==> src/rtl/gcd_engine.sv <==
// gcd_engine: parametrised GCD coprocessor, subtractive or binary (Stein) algorithm chosen per launch.
// Latency: launch edge, then one step per RUN cycle; done pulses for one cycle after the terminal step.
// Backpressure: none; start is ignored while busy, abort drops back to IDLE without a done pulse.
module gcd_engine #(
   parameter int WIDTH  = 16,
   parameter int ITER_W = 16
) (
   input  logic              clk,
   input  logic              rst,
   input  logic              start,
   input  logic              abort,
   input  logic              mode,
   input  logic [WIDTH-1:0]  x,
   input  logic [WIDTH-1:0]  y,
   output logic              busy,
   output logic              done,
   output logic [WIDTH-1:0]  result,
   output logic              err,
   output logic [ITER_W-1:0] iters
);

   // k counts the common factors of two stripped in binary mode; at most WIDTH-1 of them
   localparam int K_W = $clog2(WIDTH) + 1;

   typedef enum logic [1:0] {
      ST_IDLE = 2'd0,
      ST_RUN  = 2'd1,
      ST_DONE = 2'd2
   } gcdState;

   gcdState          state;
   logic [WIDTH-1:0] xr;
   logic [WIDTH-1:0] yr;
   logic [K_W-1:0]   k;
   logic             modeR;
   logic             bothZero;

   logic [WIDTH-1:0] nextXr;
   logic [WIDTH-1:0] nextYr;
   logic [K_W-1:0]   nextK;
   logic             isTerminal;
   logic [WIDTH-1:0] termResult;

   // One algorithm step on the working registers; first matching rule wins
   always_comb begin
      nextXr     = xr;
      nextYr     = yr;
      nextK      = k;
      isTerminal = 1'b0;
      termResult = '0;
      if (!modeR) begin
         // Subtractive: keep XR >= YR by swapping, then subtract
         if (yr == '0) begin
            isTerminal = 1'b1;
            termResult = xr;
         end else if (xr < yr) begin
            nextXr = yr;
            nextYr = xr;
         end else begin
            nextXr = xr - yr;
         end
      end else begin
         // Binary: strip twos, subtract odd from odd and halve the even difference
         if (yr == '0) begin
            isTerminal = 1'b1;
            termResult = xr << k;
         end else if (xr == '0) begin
            isTerminal = 1'b1;
            termResult = yr << k;
         end else if (!xr[0] && !yr[0]) begin
            nextXr = xr >> 1;
            nextYr = yr >> 1;
            nextK  = k + K_W'(1);
         end else if (!xr[0]) begin
            nextXr = xr >> 1;
         end else if (!yr[0]) begin
            nextYr = yr >> 1;
         end else if (xr >= yr) begin
            nextXr = (xr - yr) >> 1;
         end else begin
            nextYr = (yr - xr) >> 1;
         end
      end
   end

   // Control FSM with registered handshake outputs and the working datapath registers
   always_ff @(posedge clk or negedge rst) begin
      if (!rst) begin
         state    <= ST_IDLE;
         xr       <= '0;
         yr       <= '0;
         k        <= '0;
         modeR    <= 1'b0;
         bothZero <= 1'b0;
         result   <= '0;
         iters    <= '0;
         busy     <= 1'b0;
         done     <= 1'b0;
         err      <= 1'b0;
      end else begin
         done <= 1'b0;
         case (state)
            ST_IDLE, ST_DONE: begin
               // DONE accepts a new start directly so back-to-back launches lose no cycle
               if (start) begin
                  state    <= ST_RUN;
                  xr       <= x;
                  yr       <= y;
                  k        <= '0;
                  modeR    <= mode;
                  bothZero <= (x == '0) && (y == '0);
                  iters    <= '0;
                  err      <= 1'b0;
                  busy     <= 1'b1;
               end else begin
                  state <= ST_IDLE;
               end
            end
            ST_RUN: begin
               if (abort) begin
                  // Abort wins over the step: result, err and iters keep their values
                  state <= ST_IDLE;
                  busy  <= 1'b0;
               end else begin
                  if (!(&iters)) begin
                     iters <= iters + ITER_W'(1);
                  end
                  if (isTerminal) begin
                     state  <= ST_DONE;
                     busy   <= 1'b0;
                     done   <= 1'b1;
                     result <= termResult;
                     err    <= bothZero;
                  end else begin
                     xr <= nextXr;
                     yr <= nextYr;
                     k  <= nextK;
                  end
               end
            end
            default: begin
               state <= ST_IDLE;
               busy  <= 1'b0;
            end
         endcase
      end
   end

endmodule

==> config.mk <==
export PLATFORM = asap7
export DESIGN_NAME = gcd_engine
export DESIGN_NICKNAME = d
export VERILOG_FILES = /design/src/rtl/gcd_engine.sv
export SDC_FILE = /design/constraint.sdc
export NUM_CORES = 1
export LEC_CHECK = 0
export ABC_AREA = 1
export BUFFER_PORTS_ARGS = -buffer_cell BUFx3_ASAP7_75t_R
export CELL_PAD_IN_SITES_DETAIL_PLACEMENT = 1
export CELL_PAD_IN_SITES_GLOBAL_PLACEMENT = 2
export CORE_MARGIN = 2
export CORE_UTILIZATION = 30
export CORNER = TC
export CTS_CLUSTER_SIZE = 14
export DETAILED_ROUTE_END_ITERATION = 10
export PLACE_DENSITY_LB_ADDON = 0.1
export SLEW_MARGIN = 10
export SYNTH_ARGS = -nofsm -noshare
export SYNTH_HDL_FRONTEND = slang
export SYNTH_SLANG_ARGS = --single-unit
export TNS_END_PERCENT = 30
==> constraint.sdc <==
# times in ps, capacitances in fF
create_clock -name clk -period 500 [get_ports clk]
set_input_delay 100 -clock clk [delete_from_list [all_inputs] [get_ports clk]]
set_output_delay 100 -clock clk [all_outputs]
set_load 1 [all_outputs]
**After elaboration in Yosys (flattened, before gate mapping)**

Cells that the tools add are included.

- Register bits: 76
- Bits in latches: 0
- Memory bits (writable): 0
- Memory bits (read-only): 0
- Bits of input ports: 37
- Output and inout bits: 35
- Word-level logic and storage cells: 123
- Memories kept: 0

- $add $sub $neg: 4
- $mul: 0
- Div/mod/pow operators: 0
- Order comparisons: 2
- Eq/ne operators: 18
- Shift-type cells: 2
- Multiplexer cells: 61
- Bitwise operators: 1
- Reduce and logical (&&, ||, !) cells: 22

Operators with widths:

| cell | number |
|---|---|
| 16-bit 2-to-1 mux | 31 |
| 16-bit one-hot mux with 2 select lines | 3 |
| 16-bit logical NOT | 4 |
| 5-bit 2-to-1 mux | 7 |
| 16-bit by 5-bit << shifter with 16-bit output | 2 |
| 16-bit subtractor | 2 |
| 8-bit AND reduction | 3 |
| 2-bit != test (second input constant) | 9 |
| 16-bit by 1-bit adder with 16-bit output (second input constant) | 1 |
| 16-bit greater-or-equal comparator | 1 |
| 16-bit < comparator | 1 |
| 16-bit AND reduction | 1 |
| 5-bit != test (second input constant) | 3 |
| 1-bit 2-to-1 mux | 14 |
| 5-bit one-hot mux with 2 select lines | 1 |
| 3-bit != test (second input constant) | 3 |
| 9-bit AND reduction | 1 |
| 4-bit AND reduction | 2 |
| 6-bit AND reduction | 1 |
| 5-bit by 1-bit adder with 5-bit output (second input constant) | 1 |
| 2-bit 2-to-1 mux | 2 |
| 4-bit != test (second input constant) | 1 |
| 1-bit one-hot mux with 2 select lines | 2 |
| 2-bit one-hot mux with 2 select lines | 1 |
| other kinds (10) | 13 |

**Depth between registers and ports, before layout**

Gate-level depths: netlist of the first run.

- Depth after elaboration: 11
- Gate-level depth with buffers: 16
- Gate-level depth less buffers: 14

**Worst setup path before layout of the first run**

No wires, ideal clock.

- Path kind: register -> register
- Start point: register xr[0]
- End point: register yr[8]
- Setup time: 23.3 ps
- Arrival: 412.8 ps
- Required time: 476.7 ps
- Slack: 63.9 ps
- Stages on the path, launching flop included: 16
- Path buffers: 1
- Period minus slack after synthesis: 436.1 ps
- Path through: DFFASRHQNx1 > INVx1 > NOR2x1 > INVx1 > FAx1 > NOR2x1 > OAI21x1 > INVx1 > AOI21x1 > OAI21x1 > NAND2x1 > NAND3x2 > INVx5 > NAND2x2 > BUFx12f > OAI21x1

- Word-level cells in the longest chain between the ends: 11
- Elaborated cells on any way between the ends: 25
- Those cells by class: add/sub (1); order compare (2); eq/ne (5); mux (13); reduce/logical (4)

RTL lines:

| item | line | RTL |
|---|---|---|
| from (decl) | 32 | `logic [WIDTH-1:0] xr;` |
| from (signal assigned) | 135 | `xr <= nextXr;` |
| 16-bit subtractor | 81 | `nextYr = (yr - xr) >> 1;` |
| 16-bit 2-to-1 mux | 78 | `end else if (xr >= yr) begin` |
| 16-bit 2-to-1 mux | 76 | `end else if (!yr[0]) begin` |
| 16-bit 2-to-1 mux | 74 | `end else if (!xr[0]) begin` |
| 16-bit 2-to-1 mux | 70 | `end else if (!xr[0] && !yr[0]) begin` |
| 16-bit 2-to-1 mux | 67 | `end else if (xr == '0) begin` |
| 16-bit 2-to-1 mux | 64 | `if (yr == '0) begin` |
| 16-bit 2-to-1 mux | 51 | `if (!modeR) begin` |
| 16-bit 2-to-1 mux | 128 | `if (isTerminal) begin` |
| 16-bit 2-to-1 mux | 120 | `if (abort) begin` |
| 16-bit one-hot mux with 2 select lines | 102 | `case (state)` |
| to (signal assigned) | 108 | `yr <= y;` |
| to (signal assigned) | 136 | `yr <= nextYr;` |
| to (decl) | 33 | `logic [WIDTH-1:0] yr;` |

Parallel ways exist; a longest one is shown, timed or not. The select of a mux whose other input is x is not followed.
A chain may end at the register's enable or synchronous reset.

**Worst setup path after layout of the first run**

- Start point: register xr[6]
- End point: register xr[14]

- Word-level cells in the longest chain between the ends: 11
- Elaborated cells on any way between the ends: 23
- Those cells by class: add/sub (1); order compare (2); eq/ne (3); mux (15); reduce/logical (2)

RTL lines:

| item | line |
|---|---|
| 16-bit subtractor | 60, 79 |
| 16-bit 2-to-1 mux | 78 |
| 16-bit 2-to-1 mux | 76 |
| 16-bit 2-to-1 mux | 74 |
| 16-bit 2-to-1 mux | 70 |
| 16-bit 2-to-1 mux | 67 |
| 16-bit 2-to-1 mux | 64 |
| 16-bit 2-to-1 mux | 51 |
| 16-bit 2-to-1 mux | 128 |
| 16-bit 2-to-1 mux | 120 |
| 16-bit one-hot mux with 2 select lines | 102 |

Parallel ways exist; a longest one is shown, timed or not. The select of a mux whose other input is x is not followed.

==> flow_summary.json, run 1 <==
{
  "run_status": "finished clean",
  "cap_violations": 0,
  "ys_top_cells_by_count": "NAND2x1 (166), NOR2x1 (144), INVx1 (125)",
  "start_util_pct": 30.5,
  "swShare_pct": 57.7,
  "max_stage_delay_ps": 89,
  "rows": 79,
  "ir_worst_vdd_uv": 3460,
  "drive_above_1_share_pct": 23.0,
  "cts_max_path_buffers": 2,
  "dr.pass1.iters": 3,
  "finalHoldViolCount": 0,
  "drt_iter0_drc": 192,
  "via_per_inst": 7.46,
  "finalCritPeriodShare_pct": 90.4,
  "clock-sinks": 76,
  "fp.dieW_um": 25.6,
  "path_cells": "INVx2, NAND2x1, AOI21x1, INVx1, OAI21x1, AOI21x1, OAI21x1, NAND2x2, AOI21x1, BUFx6f, INVx1, AOI21x1, AOI21x1",
  "hp-class": "primary input to asynchronous set/reset pin",
  "fmax_ghz": 2.21,
  "pwr-share-seq_pct": 12.6,
  "area_growth_pct": 10.1,
  "dp.cells": 1510,
  "startpoint_type": "flip-flop",
  "critPathArrivalTime_ps": 493,
  "nets": 1402,
  "synth_cell_types": 46,
  "grt_pass1_wl_um": 6790,
  "cts_tree": "built",
  "dp_hpwl_um": 3880,
  "max_slew_margin_pct": 38.5,
  "grt_pass1_vias": 10400,
  "setup_viol": 0,
  "intPower_mw": 1.01,
  "finalNonFillerCells": 1526,
  "synth_top_area_cell": "DFFASRHQNx1",
  "startpoint": "xr[6]",
  "drtAntennaViolNets": 0,
  "synth_seq_cells": 76,
  "final_util_pct": 33.6,
  "fin_setup_tns_ps": 0,
  "combPwrFrac_pct": 80.8,
  "diodes": 0,
  "syn_area_um2": 140,
  "vias": 11400,
  "cp_slowest_cell": "DFFASRHQNx1",
  "postRouteWirelength_um": 4760,
  "drt-wirelength-per-cell_um": 3.12,
  "clk_pin_slew_ps": 18,
  "post-cts-setup-buffers": 0,
  "dieArea_um2": 654,
  "critPathMaxFanout": 28,
  "hold_buffers": 0,
  "power.density_nw_per_um2": 15500,
  "drc_errors": 0,
  "gp_congestion": 0.623,
  "syn_area_per_cell_um2": 0.113,
  "synth.top_cell.area_share_pct": 20.6,
  "grt_max_degree": 49,
  "post-synth-top-count-cell": "NAND2x1",
  "numCtsBuffers": 9,
  "cp_top_family": "compound AO/OA/AOI/OAI gates",
  "rsz0062_at_grt": "false",
  "slew_viol_final": 0,
  "yosys-top-cells-area": "DFFASRHQNx1 (21%), NAND2x1 (10%), OAI21x1 (9.6%), NOR2x1 (9.0%), AOI21x1 (8.3%)",
  "gr-total-overflow": 0,
  "seq_area_frac_synth_pct": 20.6,
  "synth_cells": 1231,
  "yosys_most_used_dff": "DFFASRHQNx1",
  "period_needed_ps": 452,
  "insertion_delay_ps": 59,
  "ios": 72,
  "clock_skew_ps": 3.94,
  "grt_usage_pct": 8.72,
  "port-buffer-count": 71,
  "cts_max_level": 3,
  "path_buf_inv": 4,
  "critPathCaptureType": "flip-flop",
  "synthArstFlopShare_pct": 100,
  "clkPwrFrac_pct": 6.6,
  "r2r_start": "xr[6]",
  "ctsRootBufferMaster": "BUFx8",
  "crit_path_frequent_cell": "AOI21x1",
  "critical_path_class": "flip-flop to flip-flop",
  "die_h_um": 25.6,
  "yosysWarnings": 1,
  "cp.required_ps": 541,
  "cts_resized": 0,
  "p_switching_mw": 1.37,
  "leakagePower_nw": 113,
  "total_power_mw": 2.38,
  "worst_pin_slew_ps": 197,
  "core_area_um2": 458
}
[worst register-to-register path, stage delays in order, from the launching register on]
cell         delay (ps)
DFFASRHQNx1          89
INVx2                35
NAND2x1              34
AOI21x1              21
INVx1                24
OAI21x1              23
AOI21x1              24
OAI21x1              31
NAND2x2              27
AOI21x1              16
BUFx6f               30
INVx1                48
AOI21x1              19
AOI21x1              15
[power groups by stage]
stage / Combinational [mW] / Sequential, mW / Clock (mW)
finish: 1.92 / 0.299 / 0.158
global route: 2.01 / 0.304 / 0.168
CTS: 1.93 / 0.299 / 0.162
detailed placement: 1.92 / 0.302 / 0
global placement: 1.93 / 0.302 / 0
floorplan: 1.69 / 0.260 / 0
[final cells by class]
type / count / area, µm²
Clock buffer: 13 / 2.07
Clock inverter: 3 / 0.248
Fill cell: 2856 / 305
Inverter: 143 / 6.71
Multi-Input combinational cell: 939 / 97.3
Sequential cell: 76 / 28.8
Tap cell: 158 / 4.61
Tie cell: 76 / 3.32
Timing Repair Buffer: 118 / 10.7
[per-stage QoR]
step | setup WS, ps | hold slack (ps) | cell area (µm²)
CTS | 48.3 | 54.7 | 154
finish | 47.8 | 54.8 | 154
detailed placement | 46.3 | 58.6 | 152
global route | 27.8 | 52.7 | 154
floorplan | 63.9 | 55.8 | 143
global placement | 51.3 | 58.1 | 152
[cells in the final DEF (no fill, tap or decap), types with 10 or more instances in the layout]
| master | netlist | layout |
|---|---|---|
| XOR2x2 | 26 | 26 |
| INVx2 | 13 | 14 |
| AND2x2 | 48 | 48 |
| BUFx8 | 0 | 11 |
| NOR2x1 | 144 | 144 |
| DFFASRHQNx1 | 76 | 76 |
| AO21x1 | 121 | 121 |
| INVx1 | 125 | 124 |
| NAND2x1 | 166 | 166 |
| OAI21x1 | 115 | 115 |
| AND3x1 | 35 | 35 |
| AOI21x1 | 100 | 100 |
| NAND2x2 | 10 | 10 |
| OR3x1 | 26 | 26 |
| NAND3x1 | 10 | 10 |
| BUFx3 | 10 | 112 |
| TIEHIx1 | 1 | 76 |
| OA21x2 | 50 | 50 |
| AND4x1 | 10 | 10 |
| NOR2x2 | 10 | 10 |
[layer usage]
layer	vias up	GRT usage, %	wire length (µm)
M2	6666	20.5	2050
M6	0	0	0
M4	59	1.54	229
M7	-	0	0
M3	410	18.2	2380
M1	4252	-	-
M5	2	1.82	96
[path summary, 6_finish.rpt]
| path | endpoint | slack (ps) | cells past startpoint |
|---|---|---|---|
| setup / recovery | xr[14] | 48 | 13 |
| hold / removal | iters[2] | 55 | 1 |
| setup reg to reg | xr[14] | 48 | 13 |
| hold reg to reg | result[7] | 57 | 1 |
| max in group asynchronous | yr[11] | 332 | 2 |
| min in group clk | result[7] | 57 | 1 |
[cells by family (layout without fill, tap and decap cells)]
| group | count (synthesis) | in the layout | share of synthesized area [%] |
|---|---|---|---|
| AND/OR/NAND/NOR | 483 | 483 | 32.5 |
| AO/OA/AOI/OAI | 420 | 420 | 33.0 |
| buffers and inverters | 215 | 277 | 9.66 |
| flip-flops | 76 | 76 | 20.6 |
| XOR/XNOR | 33 | 33 | 3.80 |
| adder cells (fa/ha/maj) | 3 | 3 | 0.386 |
| other | 1 | 76 | 0.0313 |
[flip-flops by register name (all words and copies together) (netlist names)]
register / cells
yr: 16
xr: 16
err: 1
modeR: 1
iters: 16
busy: 1
bothZero: 1
result: 16
done: 1
state: 2
k: 5
Note: power is estimated with default switching activity, not from simulation.
==> run 2: changes to the inputs <==
CELL_PAD_IN_SITES_DETAIL_PLACEMENT = 0   (was 1)
CELL_PAD_IN_SITES_GLOBAL_PLACEMENT = 1   (was 2)
CORE_MARGIN = 1.5   (was 2)
==> flow_summary.json, run 2 (synthesized netlist as in run 1, its figures left out) <==
{
  "run_status": "finished clean",
  "max_stage_delay_ps": 92,
  "min_to": "result[7]",
  "fin_setup_tns_ps": 0,
  "path_cells": "INVx2, NOR2x1, AOI21x1, INVx1, OAI21x1, AOI21x1, OAI21x1, BUFx6f, INVx4, NAND2x1, AND3x1, NOR2x1, AOI21x1",
  "dp_hpwl_um": 3680,
  "critPathCaptureType": "flip-flop",
  "hold_buffers": 0,
  "grt_pass1_wl_um": 6690,
  "maxUsedRoutingLayer": "M5",
  "whs_path_depth": 1,
  "wl_m2_um": 2020,
  "cts_resized": 0,
  "worst_pin_slew_ps": 214,
  "critical_path_class": "flip-flop to flip-flop",
  "vias": 11500,
  "startpoint_type": "flip-flop",
  "drive_above_1_share_pct": 23.1,
  "area_growth_pct": 10.1,
  "ir_worst_vdd_uv": 3580,
  "leakagePower_nw": 113,
  "fill_cells": 2405,
  "setup_viol": 0,
  "rsz0062_at_grt": "false",
  "r2r_start": "xr[7]",
  "nets": 1403,
  "cap_violations": 0,
  "port-buffer-count": 71,
  "fmax_ghz": 2.20,
  "period_needed_ps": 455,
  "cp_slowest_cell": "DFFASRHQNx1",
  "cts_tree": "built",
  "grt_max_degree": 77,
  "critPathMaxFanout": 19,
  "holdCritStartpoint": "result[7]",
  "most-common-layout-cells": "NAND2x1 (166), NOR2x1 (144), INVx1 (124)",
  "insertion_delay_ps": 59,
  "slew_viol_final": 0,
  "postRouteWirelength_um": 4650,
  "drtAntennaViolNets": 0,
  "fp.dieW_um": 24.6,
  "power.density_nw_per_um2": 15500,
  "numCtsBuffers": 9,
  "start_util_pct": 30.4,
  "drt-wirelength-per-cell_um": 3.04,
  "post-cts-setup-buffers": 0,
  "rr_worst_depth": 13,
  "rrSetupSlack_ps": 45,
  "dr.pass1.iters": 4,
  "gr-total-overflow": 0,
  "max_slew_margin_pct": 33.1,
  "cp.required_ps": 541,
  "finalCritPeriodShare_pct": 91.0,
  "drc_errors": 0,
  "gp_congestion": 0.604,
  "core_area_um2": 460,
  "r2r_end": "xr[1]",
  "dieArea_um2": 604,
  "clock_skew_ps": 3.79,
  "rows": 79,
  "timing.hold.ws_ps": 57.7,
  "grt_usage_pct": 9.17,
  "drt_iter0_drc": 215,
  "m4_length_um": 253,
  "multi_input_area_um2": 97.3,
  "diodes": 0,
  "design_area_um2": 154,
  "regArea_um2": 28.8,
  "crit_path_frequent_cell": "AOI21x1",
  "critPathArrivalTime_ps": 496,
  "ctsRootBufferMaster": "BUFx8",
  "clk_pin_slew_ps": 18,
  "ios": 72,
  "clock-sinks": 76,
  "hp-class": "flip-flop to flip-flop",
  "cts_max_path_buffers": 2,
  "cts_max_level": 3,
  "via_per_inst": 7.50,
  "die_h_um": 24.6,
  "finalHoldViolCount": 0,
  "grt_pass1_vias": 10200,
  "wl_m3_um": 2320,
  "layout_commonest_cell": "NAND2x1",
  "place_area_um2": 151
}
run 2: worst max path at each step:
stage	startpoint	endpoint	slack (ps)
after floorplan	xr[0]	yr[8]	64
after global placement	xr[5]	xr[1]	46
after detailed placement	xr[5]	xr[1]	45
after CTS	xr[5]	xr[1]	47
after global routing	xr[5]	xr[1]	25
final	xr[7]	xr[1]	45
run 2: power by group:
group | total [mW] | switching [mW] | internal [mW]
Combinational | 1.92 | 1.21 | 0.709
Sequential | 0.299 | 0.0858 | 0.213
Clock | 0.161 | 0.0790 | 0.0822
Total | 2.38 | 1.38 | 1.00
run 2: layout make-up:
type / instances / share of cell area [%]
multi-input cells: 939 / 63.3
flip-flops and latches: 76 / 18.7
repair buffers: 119 / 6.88
inverters: 143 / 4.36
well taps: 158 / 3.00
tie cells: 76 / 2.16
clock buffers: 11 / 1.29
clock inverters: 5 / 0.256
run 2: worst max-delay path: cells and delay by family, from the launching register on:
family,cells,cell delay [ps]
flip-flops,1,92
AND/OR/NAND/NOR,4,90
AO/OA/AOI/OAI,5,103
buffers and inverters,4,141
run 2: stage by stage:
| stage | setup slack (ps) | power (mW) | std cells | utilization [%] |
|---|---|---|---|---|
| 3_3_place_gp | 46.0 | 2.22 | 1511 | 32.9 |
| 6_report | 45.0 | 2.38 | 1527 | 33.5 |
| 4_1_cts | 47.3 | 2.38 | 1527 | 33.5 |
| 3_5_place_dp | 45.3 | 2.22 | 1511 | 32.9 |
| 2_1_floorplan | 63.9 | 1.95 | 1306 | - |
| 5_1_grt | 25.0 | 2.48 | 1527 | 33.5 |
run 2: per-layer routing:
layer  GRT usage [%]  up-vias
M7                 0        -
M6                 0        0
M5              1.11        0
M4              2.11       59
M3              18.8      503
M2              22.2     6639
M1                 -     4255
